<file path="src/rtl/xfunc_pkg.sv">
// Shared types and default constants for the xfunc sequencer slice.
package xfunc_pkg;

  typedef enum logic [1:0] {
    IDLE = 2'd0,
    RUN  = 2'd1,
    DONE = 2'd2
  } xfunc_state_t;

  localparam int XF_W   = 32;
  localparam int XF_CW  = 5;
  localparam int XF_INC = 2;

endpackage

</file>
<file path="src/rtl/xfunc_comb.sv">
// Combinational f(x, b) = (x + INC) ^ (x + b); both sums wrap modulo 2^W.
module xfunc_comb
  import xfunc_pkg::*;
#(
  parameter int W   = XF_W,
  parameter int INC = XF_INC
) (
  input  logic [W-1:0] x,
  input  logic [W-1:0] b,
  output logic [W-1:0] f
);

  logic [W-1:0] w_sum_inc;
  logic [W-1:0] w_sum_b;

  always_comb begin
    w_sum_inc = x + W'(INC);
    w_sum_b   = x + b;
    f         = w_sum_inc ^ w_sum_b;
  end

endmodule

</file>
<file path="src/rtl/xfunc_seq.sv">
// Multi-cycle sequencer iterating f(x, b) cnt times on one shared datapath;
// busy stalls the pipeline, done pulses for one cycle before result updates.
module xfunc_seq
  import xfunc_pkg::*;
#(
  parameter int W   = XF_W,
  parameter int CW  = XF_CW,
  parameter int INC = XF_INC
) (
  input  logic          clk,
  input  logic          reset,
  input  logic          start,
  input  logic [W-1:0]  a,
  input  logic [W-1:0]  b,
  input  logic [CW-1:0] cnt,
  input  logic          flush,
  output logic          busy,
  output logic          done,
  output logic [W-1:0]  result
);

  xfunc_state_t  r_state;
  xfunc_state_t  w_next;
  logic [W-1:0]  r_x;
  logic [W-1:0]  r_b;
  logic [CW-1:0] r_rem;
  logic [W-1:0]  r_result;
  logic [W-1:0]  w_f;
  logic          w_accept;

  xfunc_comb #(.W(W), .INC(INC)) u_comb (
    .x (r_x),
    .b (r_b),
    .f (w_f)
  );

  // A start coinciding with flush in IDLE is dropped, not deferred.
  assign w_accept = (r_state == IDLE) && start && !flush;

  always_ff @(posedge clk) begin
    if (reset) begin
      r_state  <= IDLE;
      r_x      <= '0;
      r_b      <= '0;
      r_rem    <= '0;
      r_result <= '0;
    end else begin
      r_state <= w_next;
      case (r_state)
        IDLE: if (w_accept) begin
          r_x   <= a;
          r_b   <= b;
          r_rem <= cnt;
        end
        RUN: if (!flush) begin
          r_x   <= w_f;
          r_rem <= r_rem - CW'(1);
        end
        DONE: if (!flush) r_result <= r_x;
        default: ;
      endcase
    end
  end

  always_comb begin
    w_next = r_state;
    case (r_state)
      IDLE:    if (w_accept) w_next = (cnt != '0) ? RUN : DONE;
      RUN:     if (flush) w_next = IDLE;
               else if (r_rem == CW'(1)) w_next = DONE;
      DONE:    w_next = IDLE;
      default: w_next = IDLE;
    endcase
  end

  always_comb begin
    busy   = (r_state == RUN) || (r_state == DONE);
    done   = (r_state == DONE);
    result = r_result;
  end

endmodule

</file>
<file path="config.mk">
export PLATFORM = asap7
export DESIGN_NAME = xfunc_seq
export DESIGN_NICKNAME = d
export VERILOG_FILES = /design/src/rtl/xfunc_pkg.sv /design/src/rtl/xfunc_comb.sv /design/src/rtl/xfunc_seq.sv
export SDC_FILE = /design/constraint.sdc
export NUM_CORES = 1
export LEC_CHECK = 0
export BUFFER_PORTS_ARGS = -buffer_cell BUFx2_ASAP7_75t_R
export CAP_MARGIN = 0
export CORE_MARGIN = 0.5
export CORE_UTILIZATION = 35
export CORNER = WC
export CTS_CLUSTER_DIAMETER = 30
export DETAILED_ROUTE_END_ITERATION = 16
export GPL_TIMING_DRIVEN = 0
export PLACE_DENSITY_LB_ADDON = 0.2
export SYNTH_ARGS = -nofsm -noshare
export SYNTH_HDL_FRONTEND = slang
export SYNTH_HIERARCHICAL = 1
export SYNTH_MINIMUM_KEEP_SIZE = 0
export SYNTH_SLANG_ARGS = --single-unit
</file>
<file path="constraint.sdc">
# times in ps, capacitances in fF
create_clock -name clk -period 819 [get_ports clk]
set_clock_uncertainty 15 [all_clocks]
set_input_delay 245.7 -clock clk [delete_from_list [all_inputs] [get_ports clk]]
set_output_delay 245.7 -clock clk [all_outputs]
set_load 5 [all_outputs]
</file>
# --- After elaboration in Yosys (flattened, before gate mapping) ---
# Index checks and enable logic that the tools add are counted.
word_totals:
  register_bits: 103
  latchBits: 0
  ram_bits: 0
  rom_bits: 0
  inputBits: 73
  output_inout_bits: 34
  wordCells: 38
  memories: 0
op_classes:
  n_addsub: 3
  mul: 0
  div_mod_pow: 0
  n_lt_le_gt_ge: 0
  eq_ne: 6
  shift: 0
  n_mux: 11
  bitwise: 2
  reduce_logical: 11
ops:
  columns: ["operator", "count"]
  rows:
  - ["32-bit two-way mux", 2]
  - ["32-bit case mux with 2 select lines", 1]
  - ["32-bit by 2-bit adder with 32-bit output (second input constant)", 1]
  - ["32-bit adder", 1]
  - ["32-bit XOR", 1]
  - ["5-bit two-way mux", 2]
  - ["5-bit case mux with 2 select lines", 1]
  - ["2-bit two-way mux", 4]
  - ["2-bit AND reduction", 3]
  - ["5-bit by 1-bit equality test with 1-bit output (second input constant)", 1]
  - ["5-bit nonzero test", 1]
  - ["5-bit by 1-bit subtractor with 5-bit output (second input constant)", 1]
  - ["2-bit inequality test (second input constant)", 2]
  - ["2-bit case mux with 2 select lines", 1]
  - ["3-bit inequality test (second input constant)", 1]
  - ["3-bit AND reduction", 1]
  - ["2-bit by 1-bit equality test with 1-bit output (second input constant)", 1]
  - ["2-bit equality test (second input constant)", 1]
  - ["1-bit logical AND", 2]
  - ["2-bit zero test", 1]
  - ["2-bit nonzero test", 1]
  - ["1-bit zero test", 1]
  - ["1-bit logical OR", 1]
  - ["1-bit NOT", 1]

# --- Logic depth before layout (Yosys ltp) ---
# Gate-level depths: netlist of the first run.
depth:
  word_depth: 5
  mapped_depth: 14
  depth_no_buf: 12

# --- By module ---
# The synthesis of the first run kept the hierarchy.
by_module_without_submodules:
  columns: ["mod", "instances", "cells_per_inst", "area_per_inst_um2"]
  rows:
  - ["xfunc_seq", 1, 652, 76.487]
  - ["xfunc_comb", 1, 323, 39.104]

# --- Least setup slack after synthesis of the first run ---
# Ideal clock, no wire load.
synth_timing:
  path_type: "flip-flop to flip-flop"
  startpoint: "register r_x[3]"
  endpoint: "register r_x[31]"
  setup_ps: 27.6
  arrival_time_ps: 698.7
  t_required_ps: 776.4
  setup_slack_ps: 77.7
  stages_incl_launch_ff: 15
  path_buffers: 2
  period_less_slack_ps: 741.3
  path_cell_list: "DFFHQNx1 > INVx1 > AND4x2 > AND4x2 > AND4x1 > BUFx6f > AND3x2 > AND5x2 > AND3x4 > XNOR2x1 > XNOR2x1 > AND3x1 > AO21x1 > OA211x2 > BUFx2"
synth_between:
  elab_chain_len: 4
  word_cells_on_any_way: 5
  cone_classes: "add/sub: 2; mux: 2; bitwise: 1"
synth_lines:
  columns: ["item", "line_no", "rtl"]
  rows:
  - ["from (decl)", "xfunc_seq.sv:24", "logic [W-1:0] r_x;"]
  - ["from (signal assigned)", "xfunc_seq.sv:56", "r_x <= w_f;"]
  - ["32-bit by 2-bit adder with 32-bit output / 32-bit adder (equally long branches)", "xfunc_comb.sv:17, xfunc_comb.sv:18", null]
  - ["32-bit XOR *", "xfunc_comb.sv:19", "f = w_sum_inc ^ w_sum_b;"]
  - ["via w_f[31]", "xfunc_seq.sv:28", "logic [W-1:0] w_f;"]
  - ["32-bit two-way mux *", "xfunc_seq.sv:55", "RUN: if (!flush) begin"]
  - ["32-bit case mux with 2 select lines *", "xfunc_seq.sv:49", "case (r_state)"]
# The timed path passes the listed nets; every way through them passes the cells marked *. The select of a mux whose other input is x is not followed.
# A chain may end at the register's enable or synchronous reset.

# --- Worst setup path in the final report of the first run ---
layout_timing:
  startpoint: "register r_x[2]"
  endpoint: "register r_x[31]"
# The elaborated chain is that of the path after synthesis.

==> impl_metrics.prom, run 1 <==
# TYPE chip_impl_metric gauge
chip_impl_metric{name="chipHeight",unit="um"} 19.2
chip_impl_info{name="critical_path.reg2reg.endpoint",value="r_x[31]"} 1
chip_impl_info{name="rsz0062_at_grt",value="no"} 1
chip_impl_metric{name="timing.setup.tns",unit="ps"} 0
chip_impl_metric{name="die_w",unit="um"} 19.2
chip_impl_info{name="critPathKind",value="reg -> reg"} 1
chip_impl_info{name="min-delay-start",value="r_rem[3]"} 1
chip_impl_metric{name="overflow",unit=""} 0
chip_impl_info{name="hold_end",value="r_rem[3]"} 1
chip_impl_metric{name="maxClockFrequency",unit="GHz"} 1.25
chip_impl_metric{name="htree_num_levels",unit=""} 3
chip_impl_metric{name="r2r_slack",unit="ps"} 20
chip_impl_metric{name="drv_cap",unit=""} 0
chip_impl_metric{name="p_int",unit="uW"} 198
chip_impl_metric{name="vdd_drop_max",unit="uV"} 866
chip_impl_metric{name="static-leakage-power",unit="nW"} 1840
chip_impl_metric{name="post_layout_net_count",unit=""} 1164
chip_impl_metric{name="finalSetupViolCount",unit=""} 0
chip_impl_metric{name="final.hold.worst_slack",unit="ps"} 77.5
chip_impl_metric{name="headroom_to_the_max_slew_limit",unit="%"} 63.2
chip_impl_metric{name="min_path_cells",unit=""} 1
chip_impl_metric{name="arrival_time_at_the_worst_endpoint",unit="ps"} 864
chip_impl_metric{name="netSwitchingFraction",unit="%"} 29.6
chip_impl_info{name="top_usage_layer",value="M2"} 1
chip_impl_metric{name="drt_first_pass_iters",unit=""} 4
chip_impl_metric{name="post_cts_resize_count",unit=""} 0
chip_impl_metric{name="post_synth_inst_count",unit=""} 974
chip_impl_metric{name="ctsHoldBuffers",unit=""} 0
chip_impl_info{name="status",value="finished clean"} 1
chip_impl_metric{name="top_level_ports",unit=""} 107
chip_impl_metric{name="grt_util_m3",unit="%"} 14.4
chip_impl_info{name="layout_commonest_cell",value="BUFx2_ASAP7_75t_R"} 1
chip_impl_metric{name="actual_transition_at_the_worst_max_transition_pin",unit="ps"} 118
chip_impl_metric{name="floorplan.die_area",unit="um^2"} 367
chip_impl_info{name="tritoncts",value="built"} 1
chip_impl_metric{name="grt_pass1_wl",unit="um"} 3610
chip_impl_metric{name="coreArea",unit="um^2"} 327
chip_impl_metric{name="place.detailed.hpwl",unit="um"} 1990
chip_impl_metric{name="ant_nets",unit=""} 0
chip_impl_metric{name="globalRouteTotalUtil",unit="%"} 7.88
chip_impl_metric{name="cts.repair_timing.setup_buffer_count",unit=""} 0
chip_impl_metric{name="port_buffers",unit=""} 106
chip_impl_metric{name="cts_num_sinks",unit=""} 103
chip_impl_metric{name="worst-path-max-fanout",unit=""} 10
chip_impl_info{name="min_path_type",value="reg -> reg"} 1
chip_impl_metric{name="power.net_switching",unit="uW"} 84.2
chip_impl_metric{name="worst-r2r-cell-count",unit=""} 14
chip_impl_metric{name="grt_use_m4",unit="%"} 1.34
chip_impl_metric{name="cts_inserted_buffers",unit=""} 9
chip_impl_metric{name="placement_rows",unit=""} 67
chip_impl_metric{name="mappedNetlistArea",unit="um^2"} 116
chip_impl_metric{name="route.detailed.wl_per_inst",unit="um"} 1.92
chip_impl_metric{name="syn2layout_area_growth",unit="%"} 11.7
chip_impl_metric{name="first_global_vias",unit=""} 7172
chip_impl_metric{name="routed-via-count",unit=""} 8063
chip_impl_info{name="timing.rr.start",value="r_x[2]"} 1
chip_impl_metric{name="grt_max_degree",unit=""} 18
chip_impl_metric{name="floorplan.initialDensity",unit="%"} 35.3
chip_impl_metric{name="gr-usage-m2",unit="%"} 20.7
chip_impl_info{name="clock_tree.root_cell",value="BUFx4_ASAP7_75t_R"} 1
chip_impl_metric{name="worst-endpoint-required",unit="ps"} 884
chip_impl_metric{name="routed_wirelength",unit="um"} 2360
chip_impl_metric{name="gp_routability_congestion",unit=""} 0.584
chip_impl_metric{name="antenna_cells",unit=""} 0
chip_impl_metric{name="yosysWarnings",unit=""} 33
chip_impl_metric{name="power_frac_clock",unit="%"} 24.3
chip_impl_metric{name="finalMaxSlewViolations",unit=""} 0
chip_impl_metric{name="relative_contribution_of_sequential_cells_to_total_power",unit="%"} 45.9
chip_impl_info{name="layout.cells.most_common_list",value="BUFx2_ASAP7_75t_R (211), NAND2x1_ASAP7_75t_R (104), OA211x2_ASAP7_75t_R (104)"} 1
chip_impl_metric{name="drtIter0Drc",unit=""} 178
chip_impl_metric{name="detail_route.vias_per_cell",unit=""} 6.56
chip_impl_metric{name="synth_fp_nets",unit=""} 1047
chip_impl_metric{name="clkSlewWorstSetupHoldPaths",unit="ps"} 46
chip_impl_metric{name="timing.final.hold_violations",unit=""} 0
chip_impl_metric{name="p_comb_share",unit="%"} 29.8
chip_impl_metric{name="avgSynthCellArea",unit="um^2"} 0.119
chip_impl_metric{name="layout-drive-gt1-share",unit="%"} 55.7
chip_impl_metric{name="max-clock-path-buffers",unit=""} 2
chip_impl_metric{name="route.detailed.drc",unit=""} 0
chip_impl_metric{name="worst_skew_pair.late_latency",unit="ps"} 101
chip_impl_metric{name="power.density",unit="nW/um^2"} 2200
chip_impl_info{name="endpoint_kind",value="flop"} 1
chip_impl_info{name="crit_start_category",value="flop"} 1
chip_impl_metric{name="post-route-min-period",unit="ps"} 799
chip_impl_metric{name="period_share",unit="%"} 97.6
==> routing by layer <==
metal  vias up  routed length (um)
M5           0                  62
M6           0                   0
M3         318                1040
M7           -                   0
M2        4267                1150
M4          78                 108
M1        3400                   -
==> registers in the layout, indices dropped and copies added (netlist names) <==
register  count
result       32
r_rem         5
r_x          32
r_b          32
r_state       2
==> critical path: stages, from the launching register on <==
cell and delay [ps]:
DFFHQNx1_ASAP7_75t_R 107, INVx1_ASAP7_75t_R 56, AND4x2_ASAP7_75t_R 77, AND4x2_ASAP7_75t_R 67, AND4x1_ASAP7_75t_R 55, BUFx6f_ASAP7_75t_R 36
AND3x2_ASAP7_75t_R 54, AND5x2_ASAP7_75t_R 67, AND3x4_ASAP7_75t_R 43, XNOR2x1_ASAP7_75t_R 35, XNOR2x1_ASAP7_75t_R 39, AND3x1_ASAP7_75t_R 41
AO21x1_ASAP7_75t_R 24, OA211x2_ASAP7_75t_R 36, BUFx2_ASAP7_75t_R 25
==> cell type report <==
cell class / count / area [um^2]
buffer: 153 / 12.9
fill: 1739 / 198
timing repair buffer: 106 / 7.73
clock inverter: 4 / 0.437
inverter: 104 / 4.58
multi-input combinational: 614 / 68.0
sequential: 103 / 30.0
tap: 134 / 3.91
clock buffer: 12 / 1.40
==> metrics by stage <==
stage	std cells	worst slack (ps)	instance area [um^2]	total power [mW]	utilization (%)
3_3_place_gp	1214	25.6	127	0.220	38.9
3_5_place_dp	1214	26.3	127	0.220	38.9
2_1_floorplan	974	77.7	116	0.207	-
6_report	1230	20.0	129	0.284	39.4
4_1_cts	1230	19.4	129	0.287	39.4
5_1_grt	1230	0.192	129	0.295	39.4
==> power groups by stage <==
stage / clock network, mW / logic [mW] / registers, mW
finish: 0.0691 / 0.0848 / 0.131
global route: 0.0747 / 0.0890 / 0.131
CTS: 0.0710 / 0.0850 / 0.131
detailed placement: 0 / 0.0848 / 0.136
global placement: 0 / 0.0846 / 0.136
floorplan: 0 / 0.0720 / 0.135
==> worst max-delay path by stage <==
stage,from,to,cells after the start
floorplan,r_x[3],r_x[31],14
global placement,r_x[3],r_x[31],14
global route,r_x[2],r_x[31],14
CTS,r_x[3],r_x[31],14
detailed placement,r_x[3],r_x[31],14
finish,r_x[2],r_x[31],14
Note: power is estimated with default switching activity, not from simulation.
==> inputs of run 2 (changes only) <==
--- a/config.mk
+++ b/config.mk
@@ -13,7 +13,6 @@
 export CTS_CLUSTER_DIAMETER = 30
 export DETAILED_ROUTE_END_ITERATION = 16
 export GPL_TIMING_DRIVEN = 0
-export PLACE_DENSITY_LB_ADDON = 0.2
 export SYNTH_ARGS = -nofsm -noshare
 export SYNTH_HDL_FRONTEND = slang
 export SYNTH_HIERARCHICAL = 1
==> run 2 against run 1 <==
Compared with the run above: flip-flop and latch count is the same; combinational power is essentially flat; via count shrank 1.2%; sequential power is essentially flat; largest cell class unchanged; routed wire length shrank 1.8%; clock power shrank 2%; sequential share of layout area shrank 0.071 points; global-route usage shrank 0.072 points; register-to-register slack is essentially flat; first-iteration DRC count shrank 34%; critical path type unchanged.
==> impl_metrics.prom, run 2 (same netlist as run 1, synthesis figures left out) <==
# TYPE chip_impl_metric gauge
chip_impl_info{name="status",value="finished clean"} 1
chip_impl_metric{name="ant_nets",unit=""} 0
chip_impl_metric{name="die_w",unit="um"} 19.2
chip_impl_metric{name="wl_m3",unit="um"} 1050
chip_impl_metric{name="chipHeight",unit="um"} 19.2
chip_impl_metric{name="finalSetupViolCount",unit=""} 0
chip_impl_info{name="crit_start_category",value="flop"} 1
chip_impl_metric{name="port_buffers",unit=""} 106
chip_impl_metric{name="drt-m2-wl",unit="um"} 1080
chip_impl_metric{name="routed-via-count",unit=""} 7966
chip_impl_info{name="min_path_type",value="reg -> reg"} 1
chip_impl_metric{name="coreArea",unit="um^2"} 327
chip_impl_metric{name="overflow",unit=""} 0
chip_impl_metric{name="cts_num_sinks",unit=""} 103
chip_impl_metric{name="drtIter0Drc",unit=""} 118
chip_impl_metric{name="period_share",unit="%"} 97.5
chip_impl_metric{name="first_global_vias",unit=""} 7259
chip_impl_info{name="layout.cells.most_common_list",value="BUFx2_ASAP7_75t_R (210), NAND2x1_ASAP7_75t_R (104), OA211x2_ASAP7_75t_R (104)"} 1
chip_impl_metric{name="p_int",unit="uW"} 196
chip_impl_metric{name="clkSlewWorstSetupHoldPaths",unit="ps"} 47
chip_impl_metric{name="detail_route.vias_per_cell",unit=""} 6.48
chip_impl_metric{name="routed_wirelength",unit="um"} 2320
chip_impl_metric{name="worst_skew_pair.late_latency",unit="ps"} 103
chip_impl_metric{name="power.density",unit="nW/um^2"} 2190
chip_impl_metric{name="placement_rows",unit=""} 67
chip_impl_metric{name="grt_max_degree",unit=""} 19
chip_impl_metric{name="cts_inserted_buffers",unit=""} 9
chip_impl_info{name="critical_path.cell_chain",value="INVx1 > AND4x2 > AND4x2 > AND4x1 > BUFx6f > AND3x2 > AND5x2 > AND3x4 > XNOR2x1 > XNOR2x1 > AND3x1 > AO21x1 > OA211x2 > BUFx2"} 1
chip_impl_info{name="worst_path_max_delay_cell",value="DFFHQNx1_ASAP7_75t_R"} 1
chip_impl_metric{name="worst-r2r-cell-count",unit=""} 14
chip_impl_metric{name="post-route-min-period",unit="ps"} 799
chip_impl_metric{name="max-clock-path-buffers",unit=""} 2
chip_impl_metric{name="worst-endpoint-required",unit="ps"} 886
chip_impl_info{name="worst_path_dominant_cell_family",value="simple AND/OR/NAND/NOR gates"} 1
chip_impl_metric{name="grt_pass1_wl",unit="um"} 3590
chip_impl_info{name="tritoncts",value="built"} 1
chip_impl_metric{name="timing.critical_path.depth",unit=""} 14
chip_impl_metric{name="static-leakage-power",unit="nW"} 1840
chip_impl_metric{name="arrival_time_at_the_worst_endpoint",unit="ps"} 865
chip_impl_metric{name="route.detailed.wl_per_inst",unit="um"} 1.89
chip_impl_metric{name="ctsHoldBuffers",unit=""} 0
chip_impl_metric{name="critPathBufInv",unit=""} 3
chip_impl_info{name="clock_tree.root_cell",value="BUFx4_ASAP7_75t_R"} 1
chip_impl_metric{name="top_level_ports",unit=""} 107
chip_impl_metric{name="netSwitchingFraction",unit="%"} 30.0
chip_impl_metric{name="vdd_drop_max",unit="uV"} 907
chip_impl_metric{name="r2r_slack",unit="ps"} 20
chip_impl_info{name="rsz0062_at_grt",value="no"} 1
chip_impl_metric{name="p_comb_share",unit="%"} 29.9
chip_impl_metric{name="layout-drive-gt1-share",unit="%"} 55.7
chip_impl_info{name="hold_end",value="r_rem[3]"} 1
chip_impl_metric{name="seq_area",unit="um^2"} 30.0
chip_impl_metric{name="floorplan.initialDensity",unit="%"} 35.3
chip_impl_metric{name="gp_routability_congestion",unit=""} 0.574
chip_impl_metric{name="dr_wl_m4",unit="um"} 108
chip_impl_metric{name="antenna_cells",unit=""} 0
chip_impl_metric{name="floorplan.die_area",unit="um^2"} 367
chip_impl_metric{name="power_frac_clock",unit="%"} 24.0
chip_impl_metric{name="timing.critical_path.slowest_cell_delay",unit="ps"} 106
chip_impl_info{name="critical_path.reg2reg.endpoint",value="r_x[31]"} 1
chip_impl_metric{name="route.detailed.drc",unit=""} 0
chip_impl_metric{name="actual_transition_at_the_worst_max_transition_pin",unit="ps"} 122
chip_impl_info{name="timing.rr.start",value="r_x[2]"} 1
chip_impl_metric{name="globalRouteTotalUtil",unit="%"} 7.81
chip_impl_metric{name="worst-path-max-fanout",unit=""} 10
chip_impl_metric{name="min_path_cells",unit=""} 1
chip_impl_metric{name="multiInputGateArea",unit="um^2"} 68.0
chip_impl_metric{name="syn2layout_area_growth",unit="%"} 12.0
chip_impl_metric{name="power.net_switching",unit="uW"} 85.0
chip_impl_metric{name="timing.final.hold_violations",unit=""} 0
chip_impl_metric{name="timing.setup.tns",unit="ps"} 0
chip_impl_metric{name="relative_contribution_of_sequential_cells_to_total_power",unit="%"} 46.1
chip_impl_metric{name="finalMaxSlewViolations",unit=""} 0
chip_impl_metric{name="maxClockFrequency",unit="GHz"} 1.25
chip_impl_info{name="min-delay-start",value="r_rem[3]"} 1
chip_impl_metric{name="post_layout_net_count",unit=""} 1164
chip_impl_info{name="layout_commonest_cell",value="BUFx2_ASAP7_75t_R"} 1
chip_impl_metric{name="drt_first_pass_iters",unit=""} 4
chip_impl_info{name="endpoint_kind",value="flop"} 1
chip_impl_metric{name="place.detailed.hpwl",unit="um"} 1960
chip_impl_metric{name="fin_util",unit="%"} 39.6
chip_impl_metric{name="headroom_to_the_max_slew_limit",unit="%"} 61.8
chip_impl_metric{name="fillers",unit=""} 1728
chip_impl_info{name="top_layer_used",value="M5"} 1
chip_impl_info{name="critPathKind",value="reg -> reg"} 1
chip_impl_metric{name="drv_cap",unit=""} 0
chip_impl_metric{name="htree_num_levels",unit=""} 3
-- run 2: cell count changes in the layout (fill, tap and decap cells not counted), sizes merged --
cell     change
BUF          -1
CKINVDC      +2
INV          -1
-- run 2: repair_timing --
item / 4_1_cts / 5_1_grt
resized for setup: 0 / 1
setup endpoints to repair: 0 / 1
setup buffers: 0 / 0
-- run 2: worst max-delay path by stage --
stage | start | endpoint | slack (ps)
after floorplan | r_x[3] | r_x[31] | 78
after detailed placement | r_x[3] | r_x[31] | 23
final | r_x[2] | r_x[31] | 20
after CTS | r_x[3] | r_x[31] | 17
after global routing | r_x[2] | r_x[31] | 0.2
after global placement | r_x[3] | r_x[31] | 24
-- run 2: metrics by stage --
step	setup WS, ps	hold WS (ps)	power, mW	instance area (um^2)	std cells
3_5_place_dp	23.2	75.4	0.220	127	1214
2_1_floorplan	77.7	70.2	0.207	116	974
3_3_place_gp	24.0	77.5	0.220	127	1214
6_report	20.5	77.0	0.283	129	1230
4_1_cts	16.9	76.6	0.285	129	1230
5_1_grt	0.193	80.4	0.294	129	1230
-- run 2: worst register-to-register path: cells and delay by family, from the launching register on --
kind	cells	stage delay, ps
compound gates	2	61
flops	1	106
buf+inv	3	119
xor+xnor	2	72
simple gates	7	407
-- run 2: per-layer routing --
layer / up-vias / track usage [%]
M7: - / 0
M6: 0 / 0
M5: 0 / 2.71
M4: 83 / 1.36
M3: 318 / 14.6
M2: 4166 / 19.5
M1: 3399 / -
-- run 2: cell type report --
cell class,instances,area share (%)
well taps,134,3.02
multi-input cells,614,52.6
clock inverters,5,0.766
inverters,104,3.54
flip-flops and latches,103,23.2
plain buffers,153,9.98
repair buffers,106,5.97
clock buffers,11,0.958
-- run 2: power groups by stage --
stage / clock [mW] / combinational, mW / sequential, mW
floorplan: 0 / 0.0720 / 0.135
global placement: 0 / 0.0843 / 0.136
detailed placement: 0 / 0.0846 / 0.136
CTS: 0.0699 / 0.0848 / 0.131
global route: 0.0738 / 0.0889 / 0.131
finish: 0.0679 / 0.0846 / 0.131
==> inputs of run 3 (changes only) <==
--- a/config.mk
+++ b/config.mk
@@ -15,6 +15,4 @@
 export GPL_TIMING_DRIVEN = 0
 export SYNTH_ARGS = -nofsm -noshare
 export SYNTH_HDL_FRONTEND = slang
-export SYNTH_HIERARCHICAL = 1
-export SYNTH_MINIMUM_KEEP_SIZE = 0
 export SYNTH_SLANG_ARGS = --single-unit
==> run 3 against run 2 <==
Compared with the run above: hold slack gained 13 ps; first-iteration DRC count grew 59%; flip-flop and latch count is the same; utilization grew 0.054 points; routed wire length grew 10%; largest power group unchanged; highest routed layer unchanged.
==> impl_metrics.prom, run 3 <==
# TYPE chip_impl_metric gauge
chip_impl_metric{name="actual_transition_at_the_worst_max_transition_pin",unit="ps"} 121
chip_impl_metric{name="post-route-worst-setup-slack",unit="ps"} 40.6
chip_impl_metric{name="yosys.area.top_type_share",unit="%"} 26.6
chip_impl_metric{name="critPathBufInv",unit=""} 4
chip_impl_metric{name="first_global_vias",unit=""} 7432
chip_impl_metric{name="power.density",unit="nW/um^2"} 2380
chip_impl_info{name="status",value="finished clean"} 1
chip_impl_metric{name="period_share",unit="%"} 95.0
chip_impl_metric{name="placement_rows",unit=""} 66
chip_impl_info{name="rsz0062_at_grt",value="no"} 1
chip_impl_info{name="yosys_most_used_dff",value="DFFHQNx1_ASAP7_75t_R"} 1
chip_impl_metric{name="static-leakage-power",unit="nW"} 1650
chip_impl_metric{name="ant_nets",unit=""} 0
chip_impl_metric{name="synth.ff_latch_count",unit=""} 103
chip_impl_metric{name="ctsHoldBuffers",unit=""} 0
chip_impl_metric{name="drv_cap",unit=""} 0
chip_impl_metric{name="place_inst",unit=""} 1147
chip_impl_metric{name="clkSlewWorstSetupHoldPaths",unit="ps"} 50
chip_impl_metric{name="fin_cells",unit=""} 1165
chip_impl_metric{name="worst-path-max-fanout",unit=""} 10
chip_impl_metric{name="drt-m2-wl",unit="um"} 1140
chip_impl_metric{name="floorplan.die_area",unit="um^2"} 360
chip_impl_metric{name="drt_first_pass_iters",unit=""} 4
chip_impl_info{name="layout_commonest_cell",value="BUFx2_ASAP7_75t_R"} 1
chip_impl_metric{name="final.hold.worst_slack",unit="ps"} 90.0
chip_impl_info{name="crit_top_cell",value="BUFx2_ASAP7_75t_R"} 1
chip_impl_metric{name="fillers",unit=""} 1619
chip_impl_metric{name="syn2layout_area_growth",unit="%"} 12.0
chip_impl_info{name="critical_path.cell_chain",value="INVx1 > NAND2x1 > BUFx2 > BUFx2 > NAND2x1 > BUFx2"} 1
chip_impl_metric{name="worst_skew_pair.late_latency",unit="ps"} 105
chip_impl_metric{name="netSwitchingFraction",unit="%"} 33.5
chip_impl_metric{name="overflow",unit=""} 0
chip_impl_metric{name="seq_area_frac_synth",unit="%"} 26.6
chip_impl_metric{name="stdcell_area",unit="um^2"} 127
chip_impl_info{name="worst_path_max_delay_cell",value="DFFHQNx1_ASAP7_75t_R"} 1
chip_impl_metric{name="relative_contribution_of_sequential_cells_to_total_power",unit="%"} 44.7
chip_impl_metric{name="cts_num_sinks",unit=""} 103
chip_impl_metric{name="cts_inserted_buffers",unit=""} 9
chip_impl_metric{name="die_w",unit="um"} 19.0
chip_impl_metric{name="routed_wirelength",unit="um"} 2560
chip_impl_metric{name="antenna_cells",unit=""} 0
chip_impl_metric{name="yosysWarnings",unit=""} 1
chip_impl_metric{name="fin_util",unit="%"} 39.6
chip_impl_metric{name="post_layout_net_count",unit=""} 1101
chip_impl_metric{name="port_buffers",unit=""} 105
chip_impl_info{name="min_path_type",value="reg -> reg"} 1
chip_impl_metric{name="yosys.cell_types.count",unit=""} 36
chip_impl_metric{name="globalRouteTotalUtil",unit="%"} 8.60
chip_impl_metric{name="timing.critical_path.slowest_cell_delay",unit="ps"} 106
chip_impl_metric{name="async_reset_ff_share",unit="%"} 0
chip_impl_metric{name="place.detailed.hpwl",unit="um"} 2040
chip_impl_info{name="top_count_cell_post_synth",value="BUFx2_ASAP7_75t_R"} 1
chip_impl_metric{name="cts.repair_timing.setup_buffer_count",unit=""} 0
chip_impl_metric{name="detail_route.vias_per_cell",unit=""} 7.17
chip_impl_metric{name="routed-via-count",unit=""} 8351
chip_impl_metric{name="power.net_switching",unit="uW"} 101
chip_impl_metric{name="arrival_time_at_the_worst_endpoint",unit="ps"} 518
chip_impl_metric{name="placed_cell_area",unit="um^2"} 125
chip_impl_info{name="endpoint_kind",value="output pin"} 1
chip_impl_metric{name="post_cts_resize_count",unit=""} 0
chip_impl_metric{name="floorplan.initialDensity",unit="%"} 35.4
chip_impl_metric{name="finalMaxSlewViolations",unit=""} 0
chip_impl_metric{name="wl_m3",unit="um"} 1200
chip_impl_metric{name="post_synth_inst_count",unit=""} 910
chip_impl_metric{name="layout-drive-gt1-share",unit="%"} 56.5
chip_impl_metric{name="worst-endpoint-required",unit="ps"} 558
chip_impl_metric{name="chipHeight",unit="um"} 19.0
chip_impl_metric{name="maxClockFrequency",unit="GHz"} 1.28
chip_impl_metric{name="route.detailed.drc",unit=""} 0
chip_impl_metric{name="p_int",unit="uW"} 199
chip_impl_metric{name="totalPowerFinal",unit="uW"} 301
chip_impl_metric{name="mappedNetlistArea",unit="um^2"} 113
chip_impl_metric{name="dr_wl_m4",unit="um"} 155
chip_impl_metric{name="grt_pass1_wl",unit="um"} 3860
chip_impl_metric{name="coreArea",unit="um^2"} 319
chip_impl_info{name="crit_start_category",value="flop"} 1
chip_impl_metric{name="timing.final.hold_violations",unit=""} 0
chip_impl_metric{name="p_comb_share",unit="%"} 33.3
chip_impl_info{name="layout.cells.most_common_list",value="BUFx2_ASAP7_75t_R (252), NAND2x1_ASAP7_75t_R (104), DFFHQNx1_ASAP7_75t_R (103)"} 1
chip_impl_metric{name="drtIter0Drc",unit=""} 188
chip_impl_metric{name="top_level_ports",unit=""} 107
chip_impl_metric{name="post-route-min-period",unit="ps"} 778
chip_impl_metric{name="htree_num_levels",unit=""} 3
chip_impl_metric{name="finalSetupViolCount",unit=""} 0
chip_impl_metric{name="gp_routability_congestion",unit=""} 0.562
chip_impl_metric{name="avgSynthCellArea",unit="um^2"} 0.124
chip_impl_metric{name="grt_max_degree",unit=""} 19
chip_impl_info{name="clock_tree.root_cell",value="BUFx4_ASAP7_75t_R"} 1
chip_impl_info{name="critPathKind",value="reg -> out"} 1
chip_impl_metric{name="dp_worst_setup_slack",unit="ps"} 115
chip_impl_metric{name="synth_fp_nets",unit=""} 983
chip_impl_info{name="tritoncts",value="built"} 1
chip_impl_metric{name="timing.setup.tns",unit="ps"} 0
chip_impl_info{name="synthTopCellsByCount",value="BUFx2_ASAP7_75t_R (144), NAND2x1_ASAP7_75t_R (104), DFFHQNx1_ASAP7_75t_R (103)"} 1
chip_impl_info{name="synthDominantAreaCellType",value="DFFHQNx1_ASAP7_75t_R"} 1
chip_impl_metric{name="vdd_drop_max",unit="uV"} 726
chip_impl_metric{name="power_frac_clock",unit="%"} 21.9
chip_impl_info{name="leading_cell_types_by_total_area_after_synthesis",value="DFFHQNx1_ASAP7_75t_R (27%), OA211x2_ASAP7_75t_R (9.8%), BUFx2_ASAP7_75t_R (9.3%)"} 1
chip_impl_metric{name="max-clock-path-buffers",unit=""} 2
chip_impl_info{name="worst_path_dominant_cell_family",value="buffers and inverters"} 1
chip_impl_metric{name="headroom_to_the_max_slew_limit",unit="%"} 62.1
chip_impl_metric{name="route.detailed.wl_per_inst",unit="um"} 2.19
run 3: path summary, 6_finish.rpt:
| kind | depth (start not counted) | slack [ps] | start | end |
|---|---|---|---|---|
| worst min-delay path | 2 | 90 | r_rem[2] | r_rem[2] |
| worst min register to register | 2 | 90 | r_rem[2] | r_rem[2] |
| worst max register to register | 8 | 108 | r_x[5] | r_x[31] |
| worst max-delay path | 6 | 41 | r_state[0] | busy |
run 3: cells by family after synthesis:
group / Yosys count / share of synthesized area [%]
buf+inv: 198 / 11.5
simple gates: 260 / 20.8
flops: 103 / 26.6
fa+ha+maj: 16 / 1.86
xor+xnor: 93 / 13.2
compound gates: 240 / 26.0
run 3: cell type report:
cell class,instances,area (um^2),area share [%]
Multi-Input combinational cell,609,70.0,55.3
Sequential cell,103,30.0,23.7
Buffer,147,10.8,8.53
Timing Repair Buffer,107,7.80,6.17
Tap cell,132,3.85,3.04
Inverter,51,2.23,1.76
Clock buffer,10,0.991,0.784
Clock inverter,6,0.875,0.691
run 3: power by group through the flow:
stage	combinational (mW)	clock (mW)	sequential [mW]
2_1_floorplan	0.0837	0	0.139
3_3_place_gp	0.0995	0	0.140
3_5_place_dp	0.0998	0	0.140
4_1_cts	0.100	0.0670	0.135
5_1_grt	0.105	0.0705	0.135
6_report	0.100	0.0660	0.135
run 3: routing by layer:
layer  up-vias  GRT usage [%]  part of all wire, %
M5           0           2.09                  2.3
M2        4557           21.2                   44
M3         406           16.7                   47
M7           -              0                    0
M4          86           1.84                  6.1
M6           0              0                    0
M1        3302              -                    -
run 3: tightest hold or removal path: stages, from the launching register on:
cell and delay [ps]:
DFFHQNx1_ASAP7_75t_R 89, AO21x1_ASAP7_75t_R 30, AOI21x1_ASAP7_75t_R 13
